## config.mk

```make
export PLATFORM = asap7
export DESIGN_NAME = serial_subtractor
export DESIGN_NICKNAME = d
export VERILOG_FILES = /design/src/rtl/serial_subtractor.sv
export SDC_FILE = /design/constraint.sdc
export NUM_CORES = 1
export LEC_CHECK = 0
export BUFFER_PORTS_ARGS = -buffer_cell BUFx2_ASAP7_75t_R
export CAP_MARGIN = 20
export CORE_MARGIN = 1
export CORE_UTILIZATION = 30
export CORNER = TC
export DETAILED_ROUTE_END_ITERATION = 8
export MAX_ROUTING_LAYER = M5
export SYNTH_ARGS = -nofsm -noshare
export SYNTH_HDL_FRONTEND = slang
export SYNTH_SLANG_ARGS = --single-unit
```

## constraint.sdc

```tcl
# times in ps, capacitances in fF
create_clock -name clk -period 415 [get_ports clk]
set_input_delay 83 -clock clk [delete_from_list [all_inputs] [get_ports clk]]
set_output_delay 83 -clock clk [all_outputs]
set_load 2 [all_outputs]
```

## src/rtl/serial_subtractor.sv

```systemverilog
// serial_subtractor
//   Bit-serial ripple-borrow subtractor: d = a - b - bin, one bit per clock,
//   LSB first, through a single full-subtractor cell and a borrow flip-flop.
//
// Ports:
//   clk    rising-edge clock
//   rst_n  asynchronous active-low reset
//   start  operation request, sampled only while idle
//   a      minuend, captured on the accepted start edge
//   b      subtrahend, captured on the accepted start edge
//   bin    borrow-in, captured on the accepted start edge
//   busy   high while bits are being processed
//   done   one-cycle pulse, d/bout valid
//   d      registered difference (held until the next completion)
//   bout   registered borrow-out (1 when a < b + bin, unsigned)
module serial_subtractor #(
    parameter int WIDTH = 8
) (
    input  logic             clk,
    input  logic             rst_n,
    input  logic             start,
    input  logic [WIDTH-1:0] a,
    input  logic [WIDTH-1:0] b,
    input  logic             bin,
    output logic             busy,
    output logic             done,
    output logic [WIDTH-1:0] d,
    output logic             bout
);

    localparam int CNT_W = (WIDTH > 1) ? $clog2(WIDTH) : 1;

    typedef enum logic [1:0] {
        S_IDLE,
        S_SHIFT,
        S_DONE
    } state_t;

    state_t           r_state;
    logic [WIDTH-1:0] r_a_sh;
    logic [WIDTH-1:0] r_b_sh;
    logic [WIDTH-1:0] r_r_sh;
    logic [WIDTH-1:0] r_d;
    logic [CNT_W-1:0] r_cnt;
    logic             r_br;
    logic             r_busy;
    logic             r_done;
    logic             r_bout;

    logic             w_diff;
    logic             w_borrow;
    logic             w_last;
    logic [WIDTH-1:0] w_r_next;

    // Full-subtractor cell on the current LSBs.
    assign w_diff   = r_a_sh[0] ^ r_b_sh[0] ^ r_br;
    assign w_borrow = (~r_a_sh[0] & r_b_sh[0]) | (~(r_a_sh[0] ^ r_b_sh[0]) & r_br);
    assign w_last   = (r_cnt == CNT_W'(WIDTH - 1));

    // Result shift register with the new bit entering at the MSB; written as
    // shift-then-insert so it stays legal when WIDTH is 1.
    always_comb begin
        w_r_next            = r_r_sh >> 1;
        w_r_next[WIDTH-1]   = w_diff;
    end

    always_ff @(posedge clk or negedge rst_n) begin
        if (!rst_n) begin
            r_state <= S_IDLE;
            r_a_sh  <= '0;
            r_b_sh  <= '0;
            r_r_sh  <= '0;
            r_d     <= '0;
            r_cnt   <= '0;
            r_br    <= 1'b0;
            r_busy  <= 1'b0;
            r_done  <= 1'b0;
            r_bout  <= 1'b0;
        end else begin
            case (r_state)
                S_IDLE: begin
                    r_done <= 1'b0;
                    if (start) begin
                        r_a_sh  <= a;
                        r_b_sh  <= b;
                        r_br    <= bin;
                        r_cnt   <= '0;
                        r_busy  <= 1'b1;
                        r_state <= S_SHIFT;
                    end
                end
                S_SHIFT: begin
                    r_a_sh <= r_a_sh >> 1;
                    r_b_sh <= r_b_sh >> 1;
                    r_r_sh <= w_r_next;
                    r_br   <= w_borrow;
                    if (w_last) begin
                        // Exit before the counter could wrap.
                        r_cnt   <= '0;
                        r_d     <= w_r_next;
                        r_bout  <= w_borrow;
                        r_busy  <= 1'b0;
                        r_done  <= 1'b1;
                        r_state <= S_DONE;
                    end else begin
                        r_cnt <= r_cnt + CNT_W'(1);
                    end
                end
                S_DONE: begin
                    r_done  <= 1'b0;
                    r_state <= S_IDLE;
                end
                default: begin
                    r_busy  <= 1'b0;
                    r_done  <= 1'b0;
                    r_state <= S_IDLE;
                end
            endcase
        end
    end

    assign busy = r_busy;
    assign done = r_done;
    assign d    = r_d;
    assign bout = r_bout;

endmodule

```

==> impl_metrics.py, run 1 <==
metrics = {
    "pwr": {
        "irDropWorstVdd_mv": 3.32,
        "power.density_nw_per_um2": 17500,
        "power_leakage_uw": 0.0194,
        "clkPwrFrac_pct": 10.0,
        "p_total_uw": 599,
        "seqPwrFrac_pct": 41.4,
        "p_int_uw": 369,
        "switching_share_pct": 38.5,
        "combPwrFrac_pct": 48.6,
        "p_sw_uw": 230,
    },
    "synthesis": {
        "synth-seq-area-share_pct": 53.7,
        "synth_seq_cells": 40,
        "netlist_area_um2": 28.2,
        "syn_inst": 185,
        "async_flop_share_pct": 100,
        "syn_avg_cell_area_um2": 0.153,
        "yosysWarnings": 1,
        "synth_top_flop_cell": "DFFASRHQNx1",
        "yosysUniqueCellTypes": 24,
    },
    "grt": {
        "grt_pass1_vias": 1786,
        "use_m4_pct": 1.73,
        "track_usage_pct": 6.11,
        "grt_pass1_wl_um": 836,
        "grt.m2_usage_pct": 11.0,
        "grt-ovfl-total": 0,
        "grt-busiest-layer": "M2",
        "grtUsagem3_pct": 8.86,
        "grt_max_degree": 41,
    },
    "sta": {
        "min_period_ps": 292,
        "max_clock_freq_mhz": 3420,
        "worst_pin_slew_ps": 177,
        "rsz0062_at_grt": "false",
        "fin_crit_sh_pct": 70.4,
        "finalHoldViolCount": 0,
        "whs_ps": 47.8,
        "slew_headroom_pct": 44.6,
        "slew_viol_final": 0,
        "finalSetupTns_ps": 0,
        "finalSetupViolations": 0,
        "finClkSkew_ps": 5.43,
    },
    "setup_path": {
        "cp.depth": 4,
        "crit_type": "flop to flop",
        "worstRegToRegCells": 4,
        "crit_required_ps": 451,
        "critical-path-max-stage-delay_ps": 108,
        "cp_top_family": "flip-flops",
        "path_cells": "INVx2 > NAND2x1 > OA211x2 > AOI21x1",
        "crit_arrival_ps": 328,
        "critPathSlowestCell": "DFFASRHQNx1",
        "start_kind": "flop",
        "worst-path-max-fanout": 15,
        "worstSetupEndpointType": "flop",
        "path_buf_inv": 1,
    },
    "drt": {
        "drcViolationCount": 0,
        "ant_nets": 0,
        "first_iter_violations": 35,
        "wl_um": 499,
        "viasPerCell": 5.81,
        "vias": 1882,
        "drt-wirelength-per-cell_um": 1.54,
        "drtPass1Iterations": 3,
    },
    "floorplan": {
        "fp.dieW_um": 11.7,
        "die_y_um": 11.7,
        "start_util_pct": 30.9,
        "core_area_um2": 91.3,
        "std_cell_rows": 35,
        "io-pin-count": 31,
        "die-area_um2": 137,
    },
    "cells_and_area": {
        "design_area_um2": 34.2,
        "layout-drive-gt1-share_pct": 29.5,
        "n_antenna_cell": 0,
        "fin_cells": 324,
        "nets": 275,
        "fillers": 488,
        "layout_common_cells": "DFFASRHQNx1, TIEHIx1, BUFx2",
        "area_growth_pct": 21.2,
    },
    "clock_network": {
        "cts_setup_buffers": 0,
        "cts_tree": "built",
        "cts_resized": 0,
        "cts_sinks": 40,
        "root_buffer": "BUFx2",
        "cts_max_level": 2,
        "ctsHoldBuffers": 0,
        "clock_latency_ps": 53,
        "cts_made_buffers": 5,
        "clk_pin_slew_ps": 35,
        "clock_path_buffers": 2,
    },
    "min_path": {
        "holdCritPathClass": "primary input to flop",
        "whs_path_depth": 2,
    },
    "flow_run": {
        "max-cap-violations": 0,
    },
    "outcome": {
        "status": "completed",
    },
    "placed_design": {
        "postPlaceCellArea_um2": 33.6,
        "dp_cells": 317,
        "numPortBuffers": 30,
        "gp_congestion": 0.545,
        "dp_hpwl_um": 352,
    },
}
[sequential cells by signal (all words and copies together) (netlist names)]
name     count
r_state      2
r_a_sh       8
busy         1
r_r_sh       7
d            8
r_cnt        3
r_br         1
bout         1
done         1
r_b_sh       8
[area by class of cell]
| class | instances | area [um2] | share of cell area (%) |
|---|---|---|---|
| Timing Repair Buffer | 33 | 2.45 | 7.16 |
| Tie cell | 40 | 1.75 | 5.11 |
| Tap cell | 70 | 2.04 | 5.97 |
| Multi-Input combinational cell | 101 | 10.7 | 31.1 |
| Sequential cell | 40 | 15.2 | 44.3 |
| Clock buffer | 7 | 0.642 | 1.87 |
| Inverter | 33 | 1.52 | 4.43 |
[worst register-to-register path, delay by kind of cell, from the launching register on]
kind / cells / stage delay (ps)
AND/OR/NAND/NOR: 1 / 55
buffers and inverters: 1 / 45
flip-flops: 1 / 108
AO/OA/AOI/OAI: 2 / 69
[power by group through the flow]
stage | registers (uW) | clock network [uW] | logic [uW]
finish | 248 | 59.8 | 291
global route | 253 | 64.3 | 308
detailed placement | 253 | 0 | 292
floorplan | 241 | 0 | 265
global placement | 252 | 0 | 291
CTS | 248 | 61.6 | 293
[path summary, 6_finish.rpt]
check | startpoint | to | slack [ps]
setup reg to reg | r_state[0] | r_a_sh[0] | 123
setup / recovery | r_state[0] | r_a_sh[0] | 123
min in group asynchronous | rst_n | d[4] | 57
hold / removal | a[7] | r_a_sh[7] | 48
max in group asynchronous | rst_n | r_state[0] | 320
hold reg to reg | r_a_sh[3] | r_a_sh[3] | 55
[layer usage]
metal / wire length [um] / vias up
M1: - / 712
M2: 209 / 1052
M3: 235 / 95
M4: 36 / 23
M5: 18 / 0
M6: 0 / 0
M7: 0 / -
[synth_stat cells, types with 2 or more instances]
| master | instances | area share, % |
|---|---|---|
| AND2x2 | 11 | 3.4 |
| AND3x1 | 6 | 1.9 |
| AO21x1 | 4 | 1.2 |
| AO22x1 | 4 | 1.9 |
| AOI21x1 | 30 | 12 |
| BUFx2 | 5 | 1.3 |
| BUFx3 | 4 | 1.2 |
| DFFASRHQNx1 | 40 | 54 |
| INVx1 | 31 | 4.8 |
| NAND2x1 | 2 | 0.62 |
| OA211x2 | 15 | 6.2 |
| OA21x2 | 5 | 1.8 |
| OAI21x1 | 3 | 1.2 |
| OR3x1 | 15 | 4.6 |
[stage by stage]
| stage | setup WS [ps] | util (%) |
|---|---|---|
| final | 123 | 37.5 |
| after global routing | 112 | 37.5 |
| after CTS | 125 | 37.5 |
| after detailed placement | 127 | 36.8 |
| after global placement | 131 | 36.8 |
| after floorplan | 186 | - |
[cell families after synthesis]
kind of cell	Yosys count	synth area share (%)
AOI/OAI and AO/OA	63	25.5
adders and majority gates	1	0.723
buffers and inverters	43	8.42
DFF	40	53.7
other	1	0.155
and+or+nand+nor	37	11.5
(Power assumes the default switching activity.)
==> run 2, diff against run 1 <==
Clock period 415 ps to 240 ps, I/O delays scaled along.
==> run 2 against run 1 <==
Compared with the run above: critical path depth did not move; sequential power rose by 67%; sequential share of layout area fell by 1.0 points; final cell count rose by 2.8%; worst setup slack got worse by 110 ps; non-clock buffer count rose by 8; routed wire length rose by 3.4%; cell area rose by 2.3%; flip-flop and latch count did not move; global-route usage rose by 0.45 points; first-iteration DRC count rose by 14%; critical endpoint is now d[7].
==> impl_metrics.py, run 2 (synthesized netlist as in run 1, its figures left out) <==
metrics = {
    "placed_design": {
        "gp_congestion": 0.529,
        "postPlaceCellArea_um2": 34.3,
        "dp_hpwl_um": 373,
        "numPortBuffers": 30,
    },
    "cells_and_area": {
        "fillers": 490,
        "layout-drive-gt1-share_pct": 32.3,
        "nets": 283,
        "design_area_um2": 35.0,
        "postLayoutCoreUtil_pct": 38.3,
        "area_growth_pct": 24.0,
        "layout_common_cells": "DFFASRHQNx1, TIEHIx1, BUFx2",
        "n_antenna_cell": 0,
    },
    "min_path": {
        "holdCritPathClass": "primary input to flop",
        "min_from": "a[7]",
    },
    "sta": {
        "max_clock_freq_mhz": 4380,
        "finClkSkew_ps": 5.49,
        "slew_viol_final": 0,
        "rsz0062_at_grt": "false",
        "finalHoldViolCount": 0,
        "finalSetupViolations": 0,
        "min_period_ps": 228,
        "fin_crit_sh_pct": 95.1,
        "slew_headroom_pct": 46.0,
        "worst_pin_slew_ps": 173,
    },
    "flow_run": {
        "max-cap-violations": 0,
    },
    "clock_network": {
        "cts_made_buffers": 5,
        "ctsHoldBuffers": 0,
        "cts_tree": "built",
        "clock_path_buffers": 2,
        "root_buffer": "BUFx2",
        "clock_latency_ps": 56,
        "cts_max_level": 2,
        "clk_pin_slew_ps": 38,
        "cts_sinks": 40,
    },
    "floorplan": {
        "fp.dieW_um": 11.7,
        "std_cell_rows": 35,
        "core_area_um2": 91.3,
        "start_util_pct": 30.9,
        "die_y_um": 11.7,
        "io-pin-count": 31,
        "die-area_um2": 137,
    },
    "drt": {
        "drtPass1Iterations": 3,
        "first_iter_violations": 40,
        "drt-wirelength-per-cell_um": 1.55,
        "vias": 1920,
        "drcViolationCount": 0,
        "drt-m2-wl_um": 211,
        "viasPerCell": 5.77,
        "wl_m4_um": 32,
        "ant_nets": 0,
        "wl_um": 516,
        "m3_length_um": 252,
    },
    "setup_path": {
        "reg2reg_from": "r_cnt[1]",
        "start_kind": "flop",
        "crit_path_start": "r_cnt[1]",
        "crit_arrival_ps": 270,
        "crit_type": "flop to flop",
        "crit_required_ps": 282,
        "worst-path-max-fanout": 10,
        "worstSetupEndpointType": "flop",
    },
    "grt": {
        "grt_max_degree": 41,
        "grt_pass1_vias": 1877,
        "track_usage_pct": 6.56,
        "grt-ovfl-total": 0,
        "grt_pass1_wl_um": 890,
    },
    "outcome": {
        "status": "completed",
    },
    "pwr": {
        "irDropWorstVdd_mv": 6.29,
        "power_leakage_uw": 0.0206,
        "power.density_nw_per_um2": 30600,
    },
}
run 2: cell count changes in the layout (fill, tap and decap cells not counted), sizes merged:
cell / change
INV: +2
BUF: +7
run 2: per-layer routing:
layer	part of all wire, %	vias to the layer above	track usage, %
M2	41	1075	11.7
M7	0	-	-
M4	6.2	24	1.47
M3	49	92	9.70
M1	-	729	-
M5	3.9	0	1.83
M6	0	0	-
run 2: repair_timing:
| item | in CTS | in global routing |
|---|---|---|
| setup endpoints to repair | 8 | 1 |
| setup buffers | 0 | 0 |
| pin swaps | 0 | 1 |
| gates resized for setup | 1 | 0 |
run 2: cell type report:
| cell class | count | area [um2] | share of cell area, % |
|---|---|---|---|
| Clock buffer | 6 | 0.569 | 1.62 |
| Clock inverter | 2 | 0.160 | 0.458 |
| Inverter | 33 | 1.52 | 4.33 |
| Multi-Input combinational cell | 101 | 10.7 | 30.5 |
| Sequential cell | 40 | 15.2 | 43.3 |
| Tap cell | 70 | 2.04 | 5.83 |
| Tie cell | 40 | 1.75 | 5.00 |
| Timing Repair Buffer | 41 | 3.15 | 8.99 |
run 2: final timing paths:
kind | endpoint | slack [ps] | depth (start not counted)
worst max-delay path | d[7] | 12 | 4
worst min-delay path | r_a_sh[7] | 12 | 2
worst max register to register | d[7] | 12 | 4
worst min register to register | r_a_sh[2] | 54 | 1
max in group asynchronous | r_a_sh[5] | 182 | 1
min in group asynchronous | d[3] | 19 | 1
run 2: metrics by stage:
stage / worst slack (ps) / cells / hold WS, ps / setup TNS (ps) / power, uW
2_1_floorplan: 11.3 / 224 / 26.8 / 0 / 876
3_3_place_gp: 3.52 / 325 / 56.5 / 0 / 966
3_5_place_dp: -2.95 / 325 / 57.1 / -5.53 / 973
4_1_cts: 6.81 / 333 / 9.67 / 0 / 1080
5_1_grt: 4.08 / 333 / 7.51 / 0 / 1120
6_report: 11.7 / 333 / 11.7 / 0 / 1070
run 2: power breakdown:
part	switching, uW	internal [uW]
combinational	270	276
sequential	74.6	340
clock	68.7	42.5
run 2: worst max-delay path: stages, from the launching register on:
cell and delay, ps:
DFFASRHQNx1 67, OR2x2 31, OR4x2 61, INVx5 25, AO21x2 27
==> run 3, diff against run 2 <==
Settings changed: CORE_UTILIZATION 30 to 35, CTS_BUF_LIST set to BUFx4_ASAP7_75t_R BUFx8_ASAP7_75t_R, PLACE_DENSITY set to 0.58.
==> run 3 against run 2 <==
Compared with the run above: utilization rose by 7.3 points; flip-flop and latch count did not move; sequential power about the same; register-to-register slack gained 3 ps; cell area rose by 0.42%; highest routed layer unchanged.
==> impl_metrics.py, run 3 (synthesized netlist as in run 1, its figures left out) <==
metrics = {
    "pwr": {
        "switching_share_pct": 37.6,
        "seqPwrFrac_pct": 38.4,
        "irDropWorstVdd_mv": 5.64,
        "p_sw_uw": 407,
        "power_leakage_uw": 0.0213,
        "p_int_uw": 674,
        "combPwrFrac_pct": 51.3,
        "power.density_nw_per_um2": 30700,
        "clkPwrFrac_pct": 10.3,
    },
    "drt": {
        "m3_length_um": 243,
        "first_iter_violations": 26,
        "vias": 1857,
        "drt-wirelength-per-cell_um": 1.50,
        "dr.max_layer_used": "M5",
        "wl_m4_um": 30,
        "wl_um": 492,
        "drtPass1Iterations": 4,
        "ant_nets": 0,
        "viasPerCell": 5.66,
        "drcViolationCount": 0,
        "drt-m2-wl_um": 201,
    },
    "setup_path": {
        "crit_type": "flop to flop",
        "start_kind": "flop",
        "reg2reg_slack_ps": 14,
        "reg2reg_from": "r_state[0]",
        "crit_required_ps": 294,
        "worstSetupEndpointType": "flop",
        "worst-path-max-fanout": 19,
        "crit_arrival_ps": 280,
        "worstRegToRegCells": 5,
        "r2r-end": "r_cnt[2]",
    },
    "outcome": {
        "status": "completed",
    },
    "placed_design": {
        "numPortBuffers": 30,
        "gp_congestion": 0.572,
        "postPlaceCellArea_um2": 34.4,
        "dp_hpwl_um": 356,
    },
    "cells_and_area": {
        "nets": 284,
        "postLayoutCoreUtil_pct": 45.7,
        "layout-drive-gt1-share_pct": 32.2,
        "n_antenna_cell": 0,
        "design_area_um2": 35.2,
        "layout_common_cells": "DFFASRHQNx1, TIEHIx1, INVx1",
        "area_growth_pct": 24.5,
    },
    "floorplan": {
        "start_util_pct": 36.7,
        "core_area_um2": 77.0,
        "fp.dieW_um": 11.0,
        "die-area_um2": 121,
        "die_y_um": 11.0,
        "io-pin-count": 31,
        "std_cell_rows": 32,
    },
    "sta": {
        "slew_headroom_pct": 46.1,
        "finalSetupTns_ps": 0,
        "finClkSkew_ps": 3.40,
        "fin_crit_sh_pct": 94.0,
        "finalHoldViolCount": 0,
        "worst_pin_slew_ps": 172,
        "min_period_ps": 226,
        "finalSetupViolations": 0,
        "rsz0062_at_grt": "false",
        "max_clock_freq_mhz": 4430,
        "slew_viol_final": 0,
    },
    "clock_network": {
        "cts_max_level": 2,
        "cts_setup_buffers": 0,
        "cts_made_buffers": 5,
        "cts_resized": 0,
        "ctsHoldBuffers": 0,
        "clk_pin_slew_ps": 23,
        "root_buffer": "BUFx4",
        "cts_sinks": 40,
        "clock_path_buffers": 2,
        "cts_tree": "built",
        "clock_latency_ps": 56,
    },
    "min_path": {
        "holdCritPathClass": "primary input to flop",
        "min_from": "a[7]",
        "min_to": "r_a_sh[7]",
        "whs_path_depth": 2,
    },
    "grt": {
        "track_usage_pct": 7.02,
        "grt_pass1_vias": 1849,
        "grt_pass1_wl_um": 851,
        "grt-ovfl-total": 0,
        "grt_max_degree": 41,
    },
    "flow_run": {
        "max-cap-violations": 0,
    },
}
run 3: cell type report:
| class | instances | area [um2] |
|---|---|---|
| timing repair buffer | 42 | 3.47 |
| tie | 40 | 1.75 |
| inverter | 33 | 1.52 |
| sequential | 40 | 15.2 |
| multi-input combinational | 101 | 10.7 |
| tap | 64 | 1.87 |
| clock buffer | 6 | 0.612 |
| fill | 421 | 41.8 |
| clock inverter | 2 | 0.131 |
run 3: metal layers:
metal / global-route usage [%] / vias to the layer above
M6: - / 0
M1: - / 731
M5: 1.95 / 0
M4: 1.49 / 25
M2: 12.4 / 1026
M3: 10.5 / 75
M7: - / -
run 3: worst max path at each step:
stage          slack (ps)  startpoint  cells after the start   endpoint
2_1_floorplan          11    r_cnt[0]                      5       d[1]
3_3_place_gp           17  r_state[0]                      5   r_cnt[2]
3_5_place_dp           14  r_state[0]                      4  r_b_sh[2]
4_1_cts                13  r_state[0]                      5   r_cnt[1]
5_1_grt                 8  r_state[0]                      5   r_cnt[2]
6_report               14  r_state[0]                      5   r_cnt[2]
run 3: power by group through the flow:
stage               Combinational [uW]  Sequential (uW)  Clock (uW)
CTS                                560              416         115
detailed placement                 559              423           0
finish                             554              415         112
floorplan                          459              417           0
global route                       588              423         119
global placement                   554              422           0
run 3: worst max-delay path, stage by stage, from the launching register on:
cell,delay [ps]
DFFASRHQNx1,78
BUFx6f,35
AO21x1,38
BUFx6f,27
AO21x1,22
OA21x2,23
run 3: per-stage QoR:
| stage | instances | setup slack, ps | hold WS (ps) | total power (uW) |
|---|---|---|---|---|
| after floorplan | 224 | 11.3 | 26.8 | 876 |
| after global placement | 320 | 16.8 | 57.0 | 976 |
| after detailed placement | 320 | 14.1 | 57.5 | 982 |
| after CTS | 328 | 12.9 | 13.7 | 1090 |
| after global routing | 328 | 7.69 | 11.6 | 1130 |
| final | 328 | 14.3 | 14.7 | 1080 |
